===== config.mk =====
export PLATFORM = asap7
export DESIGN_NAME = input_port_router_flat
export DESIGN_NICKNAME = d
export VERILOG_FILES = /design/src/rtl/input_port_router_pkg.sv /design/src/rtl/input_port_router_if.sv /design/src/rtl/input_port_router_xy_route_compute.sv /design/src/rtl/input_port_router.sv /design/src/flat_wrapper.sv
export SDC_FILE = /design/constraint.sdc
export NUM_CORES = 1
export LEC_CHECK = 0
export BUFFER_PORTS_ARGS = -buffer_cell BUFx2_ASAP7_75t_R
export CAP_MARGIN = 30
export CORE_MARGIN = 1
export CORE_UTILIZATION = 35
export CORNER = BC
export DETAILED_ROUTE_END_ITERATION = 16
export GPL_TIMING_DRIVEN = 0
export PLACE_DENSITY = 0.53
export SLEW_MARGIN = 25
export SYNTH_ARGS = -nofsm -noshare
export SYNTH_HDL_FRONTEND = slang
export SYNTH_SLANG_ARGS = --single-unit

===== constraint.sdc =====
# times in ps, capacitances in fF
create_clock -name clk -period 463 [get_ports clk]
set_clock_uncertainty 10 [all_clocks]
set_input_delay 92.6 -clock clk [delete_from_list [all_inputs] [get_ports clk]]
set_output_delay 92.6 -clock clk [all_outputs]
set_load 2 [all_outputs]

===== src/rtl/input_port_router_pkg.sv =====
// Shared router definitions: network widths, port indices used by the
// output port arbiters, ingress FSM states and the queued packet layout.
package input_port_router_pkg;

    localparam int NETWORK_ADDRESS_WIDTH    = 4;
    localparam int CACHE_BANK_ADDRESS_WIDTH = 2;
    localparam int DATA_WIDTH               = 16;
    localparam int COORD_WIDTH              = NETWORK_ADDRESS_WIDTH / 2;
    localparam int DEST_WIDTH               = NETWORK_ADDRESS_WIDTH + CACHE_BANK_ADDRESS_WIDTH;

    localparam int PORT_N     = 0;
    localparam int PORT_S     = 1;
    localparam int PORT_E     = 2;
    localparam int PORT_W     = 3;
    localparam int PORT_LOCAL = 4;
    localparam int NUM_PORTS  = 5;

    typedef enum logic [1:0] {
        EMPTY,
        ISSUE,
        BLOCKED
    } issueState_t;

    typedef struct packed {
        logic                             read;
        logic                             write;
        logic [DEST_WIDTH-1:0]            destinationAddress;
        logic [NETWORK_ADDRESS_WIDTH-1:0] requesterAddress;
        logic [DATA_WIDTH-1:0]            data;
    } packet_t;

endpackage


===== src/rtl/input_port_router_if.sv =====
// Link-side and arbiter-side signals of one router input port.
interface input_port_router_if;
    import input_port_router_pkg::*;

    logic                             readIn;
    logic                             writeIn;
    logic [DEST_WIDTH-1:0]            destinationAddressIn;
    logic [NETWORK_ADDRESS_WIDTH-1:0] requesterAddressIn;
    logic [DATA_WIDTH-1:0]            dataIn;
    logic [NUM_PORTS-1:0]             stallIn;

    logic                             portReady;
    logic                             selectBit_NORTH;
    logic                             selectBit_SOUTH;
    logic                             selectBit_EAST;
    logic                             selectBit_WEST;
    logic                             selectBit_LOCAL;
    logic [DEST_WIDTH-1:0]            destinationAddressOut;
    logic [NETWORK_ADDRESS_WIDTH-1:0] requesterAddressOut;
    logic                             readOut;
    logic                             writeOut;
    logic [DATA_WIDTH-1:0]            dataOut;
    logic                             malformedPulse;

    modport master (
        output readIn, writeIn, destinationAddressIn, requesterAddressIn, dataIn, stallIn,
        input  portReady, selectBit_NORTH, selectBit_SOUTH, selectBit_EAST, selectBit_WEST,
               selectBit_LOCAL, destinationAddressOut, requesterAddressOut, readOut, writeOut,
               dataOut, malformedPulse
    );

    modport slave (
        input  readIn, writeIn, destinationAddressIn, requesterAddressIn, dataIn, stallIn,
        output portReady, selectBit_NORTH, selectBit_SOUTH, selectBit_EAST, selectBit_WEST,
               selectBit_LOCAL, destinationAddressOut, requesterAddressOut, readOut, writeOut,
               dataOut, malformedPulse
    );

endinterface


===== src/rtl/input_port_router_xy_route_compute.sv =====
// XY dimension-ordered route: resolve X first, then Y, else deliver locally.
module xy_route_compute
    import input_port_router_pkg::*;
#(
    parameter int LOCAL_X = 0,
    parameter int LOCAL_Y = 0
) (
    input  logic [NETWORK_ADDRESS_WIDTH-1:0] networkAddress,
    output logic [NUM_PORTS-1:0]             route
);

    localparam logic [COORD_WIDTH-1:0] localX = COORD_WIDTH'(LOCAL_X);
    localparam logic [COORD_WIDTH-1:0] localY = COORD_WIDTH'(LOCAL_Y);

    logic [COORD_WIDTH-1:0] destX;
    logic [COORD_WIDTH-1:0] destY;

    assign destX = networkAddress[NETWORK_ADDRESS_WIDTH-1 -: COORD_WIDTH];
    assign destY = networkAddress[COORD_WIDTH-1:0];

    always_comb begin
        route = '0;
        if (destX > localX)
            route[PORT_E] = 1'b1;
        else if (destX < localX)
            route[PORT_W] = 1'b1;
        else if (destY > localY)
            route[PORT_N] = 1'b1;
        else if (destY < localY)
            route[PORT_S] = 1'b1;
        else
            route[PORT_LOCAL] = 1'b1;
    end

endmodule


===== src/rtl/input_port_router.sv =====
// Router ingress stage: FIFO of incoming packets, XY route of the head packet,
// and an in-order issue FSM that honours per-target stall.
module input_port_router
    import input_port_router_pkg::*;
#(
    parameter int LOCAL_X    = 0,
    parameter int LOCAL_Y    = 0,
    parameter int FIFO_DEPTH = 4
) (
    input logic                clk,
    input logic                reset,
    input_port_router_if.slave port
);

    localparam int PTR_WIDTH = $clog2(FIFO_DEPTH);

    packet_t              fifoMem [FIFO_DEPTH];
    logic [PTR_WIDTH-1:0] wp;
    logic [PTR_WIDTH-1:0] rp;
    logic [PTR_WIDTH:0]   count;
    logic [PTR_WIDTH:0]   nextCount;
    issueState_t          state;
    issueState_t          nextState;

    packet_t              incoming;
    packet_t              head;
    packet_t              outPacket;
    logic [NUM_PORTS-1:0] headRoute;
    logic [NUM_PORTS-1:0] selectReg;
    logic                 ready;
    logic                 push;
    logic                 pop;
    logic                 malformed;
    logic                 targetStalled;
    logic                 malformedReg;

    assign ready     = (count < (PTR_WIDTH+1)'(FIFO_DEPTH));
    assign malformed = port.readIn & port.writeIn;
    assign push      = (port.readIn ^ port.writeIn) & ready;
    assign nextCount = count + (PTR_WIDTH+1)'(push) - (PTR_WIDTH+1)'(pop);

    assign incoming.read               = port.readIn;
    assign incoming.write              = port.writeIn;
    assign incoming.destinationAddress = port.destinationAddressIn;
    assign incoming.requesterAddress   = port.requesterAddressIn;
    assign incoming.data               = port.dataIn;

    assign head = fifoMem[rp];

    xy_route_compute #(
        .LOCAL_X (LOCAL_X),
        .LOCAL_Y (LOCAL_Y)
    ) routeCompute (
        .networkAddress (head.destinationAddress[DEST_WIDTH-1 -: NETWORK_ADDRESS_WIDTH]),
        .route          (headRoute)
    );

    assign targetStalled = |(headRoute & port.stallIn);

    // EMPTY moves on the push itself so the head can issue on the very next edge.
    always_comb begin
        nextState = state;
        pop       = 1'b0;
        unique case (state)
            EMPTY: begin
                if (push)
                    nextState = ISSUE;
            end
            ISSUE: begin
                if (targetStalled) begin
                    nextState = BLOCKED;
                end else begin
                    pop = 1'b1;
                    if (count == (PTR_WIDTH+1)'(1) && !push)
                        nextState = EMPTY;
                end
            end
            BLOCKED: begin
                if (!targetStalled)
                    nextState = ISSUE;
            end
            default: nextState = EMPTY;
        endcase
    end

    always_ff @(posedge clk or posedge reset) begin
        if (reset) begin
            state <= EMPTY;
            wp    <= '0;
            rp    <= '0;
            count <= '0;
        end else begin
            state <= nextState;
            count <= nextCount;
            if (push)
                wp <= wp + 1'b1;
            if (pop)
                rp <= rp + 1'b1;
        end
    end

    always_ff @(posedge clk) begin
        if (push)
            fifoMem[wp] <= incoming;
    end

    // Payload fields hold between issues; only the strobes drop back to zero.
    always_ff @(posedge clk or posedge reset) begin
        if (reset) begin
            selectReg    <= '0;
            outPacket    <= '0;
            malformedReg <= 1'b0;
        end else begin
            malformedReg <= malformed;
            if (pop) begin
                selectReg <= headRoute;
                outPacket <= head;
            end else begin
                selectReg       <= '0;
                outPacket.read  <= 1'b0;
                outPacket.write <= 1'b0;
            end
        end
    end

    assign port.portReady             = ready;
    assign port.selectBit_NORTH       = selectReg[PORT_N];
    assign port.selectBit_SOUTH       = selectReg[PORT_S];
    assign port.selectBit_EAST        = selectReg[PORT_E];
    assign port.selectBit_WEST        = selectReg[PORT_W];
    assign port.selectBit_LOCAL       = selectReg[PORT_LOCAL];
    assign port.readOut               = outPacket.read;
    assign port.writeOut              = outPacket.write;
    assign port.destinationAddressOut = outPacket.destinationAddress;
    assign port.requesterAddressOut   = outPacket.requesterAddress;
    assign port.dataOut               = outPacket.data;
    assign port.malformedPulse        = malformedReg;

endmodule

===== src/flat_wrapper.sv =====
// flat-port wrapper written by rule: the top's interface ports become plain ports
module input_port_router_flat import input_port_router_pkg::*;
#(
    parameter int LOCAL_X    = 0,
    parameter int LOCAL_Y    = 0,
    parameter int FIFO_DEPTH = 4
)
  (clk, reset, port_readIn, port_writeIn, port_destinationAddressIn, port_requesterAddressIn, port_dataIn, port_stallIn, port_portReady, port_selectBit_NORTH, port_selectBit_SOUTH, port_selectBit_EAST, port_selectBit_WEST, port_selectBit_LOCAL, port_destinationAddressOut, port_requesterAddressOut, port_readOut, port_writeOut, port_dataOut, port_malformedPulse);
  input_port_router_if port_i ();
  input logic clk;
  input logic reset;
  input wire logic [$bits(port_i.readIn)-1:0] port_readIn;
  input wire logic [$bits(port_i.writeIn)-1:0] port_writeIn;
  input wire logic [$bits(port_i.destinationAddressIn)-1:0] port_destinationAddressIn;
  input wire logic [$bits(port_i.requesterAddressIn)-1:0] port_requesterAddressIn;
  input wire logic [$bits(port_i.dataIn)-1:0] port_dataIn;
  input wire logic [$bits(port_i.stallIn)-1:0] port_stallIn;
  output wire logic [$bits(port_i.portReady)-1:0] port_portReady;
  output wire logic [$bits(port_i.selectBit_NORTH)-1:0] port_selectBit_NORTH;
  output wire logic [$bits(port_i.selectBit_SOUTH)-1:0] port_selectBit_SOUTH;
  output wire logic [$bits(port_i.selectBit_EAST)-1:0] port_selectBit_EAST;
  output wire logic [$bits(port_i.selectBit_WEST)-1:0] port_selectBit_WEST;
  output wire logic [$bits(port_i.selectBit_LOCAL)-1:0] port_selectBit_LOCAL;
  output wire logic [$bits(port_i.destinationAddressOut)-1:0] port_destinationAddressOut;
  output wire logic [$bits(port_i.requesterAddressOut)-1:0] port_requesterAddressOut;
  output wire logic [$bits(port_i.readOut)-1:0] port_readOut;
  output wire logic [$bits(port_i.writeOut)-1:0] port_writeOut;
  output wire logic [$bits(port_i.dataOut)-1:0] port_dataOut;
  output wire logic [$bits(port_i.malformedPulse)-1:0] port_malformedPulse;
  assign port_i.readIn = port_readIn;
  assign port_i.writeIn = port_writeIn;
  assign port_i.destinationAddressIn = port_destinationAddressIn;
  assign port_i.requesterAddressIn = port_requesterAddressIn;
  assign port_i.dataIn = port_dataIn;
  assign port_i.stallIn = port_stallIn;
  assign port_portReady = port_i.portReady;
  assign port_selectBit_NORTH = port_i.selectBit_NORTH;
  assign port_selectBit_SOUTH = port_i.selectBit_SOUTH;
  assign port_selectBit_EAST = port_i.selectBit_EAST;
  assign port_selectBit_WEST = port_i.selectBit_WEST;
  assign port_selectBit_LOCAL = port_i.selectBit_LOCAL;
  assign port_destinationAddressOut = port_i.destinationAddressOut;
  assign port_requesterAddressOut = port_i.requesterAddressOut;
  assign port_readOut = port_i.readOut;
  assign port_writeOut = port_i.writeOut;
  assign port_dataOut = port_i.dataOut;
  assign port_malformedPulse = port_i.malformedPulse;
  input_port_router #(.LOCAL_X(LOCAL_X), .LOCAL_Y(LOCAL_Y), .FIFO_DEPTH(FIFO_DEPTH)) u_core (.clk(clk), .reset(reset), .port(port_i));
endmodule

==> results of run 1 <==
-- power breakdown --
group / internal (mW) / leakage, nW / switching, mW
logic: 0.00623 / 46.9 / 0.0136
clock network: 0.278 / 4.59 / 0.196
registers: 0.443 / 18.3 / 0.0000454
total: 0.728 / 69.8 / 0.210
-- metrics by stage --
step / utilization (%) / setup WS (ps)
2_1_floorplan: - / 132
3_3_place_gp: 39.1 / 107
3_5_place_dp: 39.1 / 108
4_1_cts: 41.0 / 105
5_1_grt: 41.0 / 90.6
6_report: 41.0 / 103
-- layout make-up --
type / instances / area (sq um) / share of cell area [%]
buffer: 50 / 3.86 / 3.44
clock buffer: 26 / 4.68 / 4.17
clock inverter: 5 / 0.379 / 0.338
inverter: 51 / 2.29 / 2.04
multi-input combinational: 432 / 42.7 / 38.0
sequential: 153 / 48.2 / 42.9
tap: 122 / 3.56 / 3.17
tie: 43 / 1.88 / 1.67
timing repair buffer: 65 / 4.74 / 4.22
-- worst paths after layout --
check                                            from                      end  slack, ps  depth (start not counted)
worst max-delay path                     u_core.rp[0]          u_core.count[2]        103                         12
worst min-delay path            u_core.fifoMem[3][26]    u_core.fifoMem[3][26]         26                          1
worst max register to register           u_core.rp[0]          u_core.count[2]        103                         12
worst min register to register  u_core.fifoMem[3][26]    u_core.fifoMem[3][26]         26                          1
max in group asynchronous                       reset  u_core.port.dataOut[14]        353                          2
min in group asynchronous                       reset      u_core.port.readOut         53                          2
-- cell usage in the layout (no fill, tap or decap), drive strengths merged, types with 4 or more instances in the layout --
| cell type | netlist | routed |
|---|---|---|
| OAI21 | 15 | 15 |
| OA21 | 6 | 6 |
| AO221 | 22 | 22 |
| INV | 51 | 56 |
| DFFHQN | 112 | 112 |
| TIEHI | 1 | 41 |
| OR2 | 11 | 11 |
| AO211 | 4 | 4 |
| AND2 | 23 | 23 |
| AND4 | 23 | 23 |
| AOI211 | 4 | 4 |
| AO21 | 107 | 107 |
| XNOR2 | 8 | 8 |
| NAND2 | 60 | 60 |
| OA211 | 8 | 8 |
| AND3 | 7 | 7 |
| NOR2 | 106 | 106 |
| DFFASRHQN | 41 | 41 |
| BUF | 50 | 141 |
| AOI21 | 18 | 18 |
-- metal layers --
| metal | share of wire (%) | wire [um] | GRT usage (%) |
|---|---|---|---|
| M2 | 40 | 902 | 17.9 |
| M3 | 50 | 1120 | 16.7 |
| M4 | 6.8 | 152 | 2.02 |
| M5 | 2.5 | 57 | 2.06 |
| M6 | 0 | 0 | 0 |
| M7 | 0 | 0 | 0 |
-- cell usage after synthesis (all sizes together) --
master       n
DFFASRHQN   41
AO221       22
AND5         1
OR4          3
AND3         7
BUF         50
XNOR2        8
OR3          1
NOR3         3
OR2         11
DFFHQN     112
TIEHI        1
AND4        23
NOR2       106
OA21         6
OAI21       15
AOI211       4
AND2        23
TIELO        1
FA           1
OA211        8
NAND2       60
AO211        4
AO21       107
INV         51
AOI21       18
XOR2         1
-- cells by family (layout without fill, tap and decap cells) --
family          Yosys count  after routing  synth area share, %
compound gates          184            184                 20.2
xor+xnor                  9              9                 1.50
fa+ha+maj                 1              1                0.210
buf+inv                 101            197                 6.32
flops                   153            153                 49.6
other cells               2             43               0.0901
simple gates            238            238                 22.1
-- registers in the layout, summed over array words and instances, names as in the netlist --
signal and count:
u_core.wp 2, u_core.fifoMem 112, u_core.state 2, u_core.port.readOut 1, u_core.port.malformedPulse 1, u_core.port.destinationAddressOut 6, u_core.port.requesterAddressOut 4, u_core.rp 2
u_core.selectReg 3, u_core.port.writeOut 1, u_core.port.dataOut 16, u_core.count 3
-- worst max-delay path: stages, from the launching register on --
cell and delay (ps):
DFFASRHQNx1 57, INVx2 17, BUFx2 30, AOI211x1 17, OR4x1 37, AO21x1 25
AOI21x1 21, BUFx3 27, XNOR2x1 20, AND2x2 19, FAx1 14, XNOR2x2 24
XNOR2x2 20
==> run_results.csv, run 1 <==
group,metric,value,unit
synth,synth-seq-cells,153,
final_layout,n_antenna_cell,0,
route,drt_iter0_markers,102,
power,p_leak,69.8,nW
timing,fin_crit,360,ps
synth,synth_top_area_share,33.6,%
clock_tree,cts-root-buf,"BUFx4",
final_layout,syn2layout_area_growth,15.6,%
placement,gp_congestion,0.553,
floorplan,io_pins,70,
clock_tree,clockBufferDepth,2,
critical_path,endpoint_kind,"register",
timing,fin_tns_setup,0,ps
floorplan,core_area,274,sq um
clock_tree,post_cts_resized,0,
power,total_power,0.938,mW
synth,synth_area_per_cell,0.141,sq um
critical_path,crit_arrival,396,ps
critical_path,critical_path_required,500,ps
route,ant_nets,0,
final_layout,drive_above_1_share,25.3,%
synth,synth-seq-area-share,49.6,%
grt,gr-usage-all-layers,7.95,%
placement,dp.cells,916,
final_layout,fillers,1337,
timing,slew_headroom,51.6,%
timing,worstMarginPinSlew,155,ps
timing,rsz0062_at_grt,"no",
power,peakVddDrop,3080,uV
timing,finalSetupViolCount,0,
route,vias_per_cell,6.95,
timing,hold_viol,0,
timing,holdWs,25.9,ps
synth,ys.warnings.count,1,
critical_path,crit_type,"register to register",
route,drt_first_pass_iters,3,
route,avgRoutedWirePerCell,2.36,um
placement,portBuffers,65,
timing,period_share,77.7,%
clock_tree,tritoncts,"built",
clock_tree,cts_made_buffers,17,
route,vias,6581,
clock_tree,cts.sinks,153,
synth,netlist_top_cells_area,"DFFHQNx1 (34%), DFFASRHQNx1 (16%), AO21x1 (9.6%)",
floorplan,die_x,18.7,um
synth,yosysTopAreaCell,"DFFHQNx1",
timing,max_freq,2780,MHz
final_layout,nets,849,
clock_tree,clk_latency,61,ps
worst_hold_path,min_path_type,"register to register",
outcome,status,"completed",
synth,synthesis.instances,688,
floorplan,fp-row-count,61,
clock_tree,cts_max_level,4,
clock_tree,path_clk_slew,12,ps
grt,grt_pass1_vias,6235,
route,wirelength,2240,um
grt,grt_pass1_wl,3370,um
grt,grt_start_max_net_pins,42,
floorplan,initial_core_util,35.5,%
synth,ys_types,33,
timing,final-max-slew-violation-count,0,
placement,dp_hpwl,1540,um
floorplan,die_h,18.7,um
route,drcViolationCount,0,
synth,syn_area,97.1,sq um
power,power.density,8350,nW/um^2
grt,grt_overflow,0,
critical_path,critical_path_peak_fanout,10,
final_layout,final_area,112,sq um
placement,postPlaceCellArea,107,sq um
floorplan,die_area,348,sq um
run,max_cap_violations,0,
final_layout,fin_cells,947,
critical_path,critPathLaunchType,"register",
clock_tree,ctsHoldBuffers,0,
clock_tree,post-cts-setup-buffers,0,
No activity file was read; power rests on OpenSTA's default activity.
==> inputs of run 2 (changes only) <==
ABC_AREA = 1   (was not set)
clock period = 340 ps   (was 463 ps; I/O delays follow)
==> run 2 against run 1 <==
Clock power up 36%. Sequential cell count unchanged. Count of clock-buffer cells in the layout down 8. Worst hold slack worse by 16 ps. Total power up 36%. Synthesized cell count up 15%. Critical path depth up 2. Non-clock buffer count down 1. Utilization up 0.38 points. Worst setup slack worse by 60 ps. Cell count up 11%. Highest routed layer unchanged. First-iteration DRC count down 3.9%.
==> run_results.csv, run 2 <==
group,metric,value,unit
synth,synth_ff_type,"DFFHQNx1",
clock_tree,path_clk_slew,15,ps
power,switching_share,27.1,%
final_layout,syn2layout_area_growth,15.8,%
timing,period_share,87.3,%
outcome,status,"completed",
placement,dp_hpwl,1520,um
power,peakVddDrop,3440,uV
floorplan,initial_core_util,35.7,%
clock_tree,tritoncts,"built",
synth,synth_top_area_share,31.2,%
final_layout,drive_above_1_share,26.6,%
clock_tree,post_cts_resized,0,
timing,worstMarginPinSlew,166,ps
critical_path,crit_arrival,335,ps
critical_path,critical_path_required,378,ps
route,drcViolationCount,0,
final_layout,final_area,121,sq um
floorplan,die_h,19.3,um
route,wirelength,2170,um
placement,gp_congestion,0.541,
synth,yosysTopAreaCell,"DFFHQNx1",
timing,hold_viol,0,
clock_tree,post-cts-setup-buffers,0,
synth,ys.warnings.count,1,
placement,postPlaceCellArea,115,sq um
floorplan,die_x,19.3,um
placement,dp_slack,46.3,ps
timing,fin_crit,297,ps
final_layout,largest_register_ff_count,112,
floorplan,core_area,293,sq um
synth,yosysMostFrequentCell,"AO21x1",
route,drt_first_pass_iters,3,
timing,final-max-slew-violation-count,0,
final_layout,nets,952,
grt,gr-usage-all-layers,7.43,%
floorplan,fp-row-count,63,
final_layout,n_antenna_cell,0,
clock_tree,clockBufferDepth,2,
critical_path,crit_slowest_cell,"DFFASRHQNx1",
critical_path,worst-r2r-setup-slack,43,ps
final_layout,fin_cells,1055,
synth,synth_common_cells,"AO21x1 (153), NOR2x1 (132), DFFHQNx1 (112)",
critical_path,cp_common_cell,"NOR2x2",
clock_tree,ctsHoldBuffers,0,
synth,ys_types,26,
synth,synthesis.instances,791,
worst_hold_path,min_path_type,"input pin to register",
timing,finalWorstSetupSlack,43.3,ps
critical_path,endpoint_kind,"register",
power,p_int,0.929,mW
placement,portBuffers,65,
power,power.density,10500,nW/um^2
power,p_clk_share,50.6,%
synth,netlist_top_cells_area,"DFFHQNx1 (31%), DFFASRHQNx1 (15%), AO21x1 (13%)",
floorplan,die_area,372,sq um
final_layout,final_common_cell,"AO21x1",
clock_tree,clk_latency,63,ps
grt,grt_pass1_vias,6257,
floorplan,io_pins,70,
power,share_comb_of_total_power,2.4,%
route,ant_nets,0,
timing,finalSetupViolCount,0,
final_layout,final_cell_mix,"AO21x1 (153), NOR2x1 (132), DFFHQNx1 (112)",
synth,synth-seq-cells,153,
critical_path,cpPeakStageDelay,42,ps
timing,fin_tns_setup,0,ps
grt,grt_start_max_net_pins,42,
route,vias_per_cell,6.36,
timing,slew_headroom,48.0,%
clock_tree,cts-root-buf,"BUFx4",
timing,rsz0062_at_grt,"no",
synth,synth-seq-area-share,46.0,%
power,p_sw,0.345,mW
synth,asyncSetResetFlopFracSynth,26.8,%
synth,syn_area,105,sq um
clock_tree,cts.sinks,153,
run,max_cap_violations,0,
final_layout,top_register,"u_core.fifoMem",
critical_path,critPathLaunchType,"register",
grt,grt_overflow,0,
power,power_frac_seq,47.0,%
route,vias,6712,
critical_path,crit_type,"register to register",
clock_tree,cts_max_level,4,
route,drt_iter0_markers,98,
grt,grt_pass1_wl,3360,um
timing,max_freq,3370,MHz
power,p_leak,78.1,nW
placement,dp.cells,1023,
synth,synth_area_per_cell,0.132,sq um
critical_path,critical_path_peak_fanout,10,
critical_path,path_cells,"BUFx6f, INVx4, BUFx12f, NOR2x2, NOR2x1, NOR2x2, NOR2x2, NAND2x1, OAI21x1, NOR2x2, NAND3x1, AOI21x1, FAx1, XOR2x2",
clock_tree,cts_made_buffers,17,
route,avgRoutedWirePerCell,2.06,um
-- run 2: changes by cell type after synthesis, moves of 22 or more --
cell	before	now
AND4x1	23	0
AO21x1	107	153
AO221x1	22	0
INVx1	49	88
NOR2x1	106	132
OA21x2	6	40
-- run 2: critical path: cells and delay by family (launching register included) --
kind                       cells  cell delay (ps)
DFF                            1               42
adders and majority gates      1               21
and+or+nand+nor                7               97
buffers and inverters          3               45
AOI/OAI and AO/OA              2               30
xor gates and xnor gates       1               30
-- run 2: power by group through the flow --
stage,logic [mW],clock network (mW),registers (mW)
final,0.0307,0.645,0.599
after global routing,0.0331,0.676,0.599
after CTS,0.0311,0.656,0.599
after detailed placement,0.0310,0,0.619
after global placement,0.0310,0,0.619
after floorplan,0.0144,0,0.619
-- run 2: cell type report --
class                   count  area, sq um
inverters                  89         3.95
well taps                 126         3.67
multi-input cells         498         48.2
plain buffers              49         4.21
clock inverters            14         2.84
fillers                  1537          172
repair buffers             65         4.74
clock buffers              18         3.48
flip-flops and latches    153         48.2
tie cells                  43         1.88
-- run 2: routing by layer --
metal,track usage [%],vias up,routed length (um)
M7,0,-,0
M6,0,0,0
M5,1.91,0,53
M4,1.90,52,105
M3,14.0,207,981
M2,18.6,3758,1030
M1,-,2695,-
-- run 2: cell families (layout without fill, tap and decap cells) --
| logic type | count (synthesis) | count (layout) | share of synthesized area [%] |
|---|---|---|---|
| AO/OA/AOI/OAI | 231 | 231 | 21.0 |
| buffers and inverters | 138 | 235 | 7.79 |
| AND/OR/NAND/NOR | 260 | 260 | 24.0 |
| other | 2 | 43 | 0.0836 |
| adder cells (fa/ha/maj) | 1 | 1 | 0.195 |
| XOR/XNOR | 6 | 6 | 0.919 |
| flip-flops | 153 | 153 | 46.0 |
-- run 2: stage by stage --
step | hold slack, ps | utilization, % | power (mW)
6_report | 10.2 | 41.4 | 1.27
2_1_floorplan | 24.3 | - | 0.634
5_1_grt | 7.23 | 41.4 | 1.31
3_3_place_gp | 25.0 | 39.2 | 0.650
3_5_place_dp | 25.7 | 39.2 | 0.650
4_1_cts | 8.34 | 41.4 | 1.29
-- run 2: path summary, 6_finish.rpt --
kind,cells past startpoint,from,to
min,2,port_dataIn[1],u_core.fifoMem[3][1]
max,14,u_core.rp[1],u_core.count[2]
max in group asynchronous,2,reset,u_core.port.destinationAddressOut[1]
min reg2reg,1,u_core.fifoMem[3][26],u_core.fifoMem[3][26]
max reg2reg,14,u_core.rp[1],u_core.count[2]
min in group asynchronous,2,reset,u_core.port.dataOut[4]
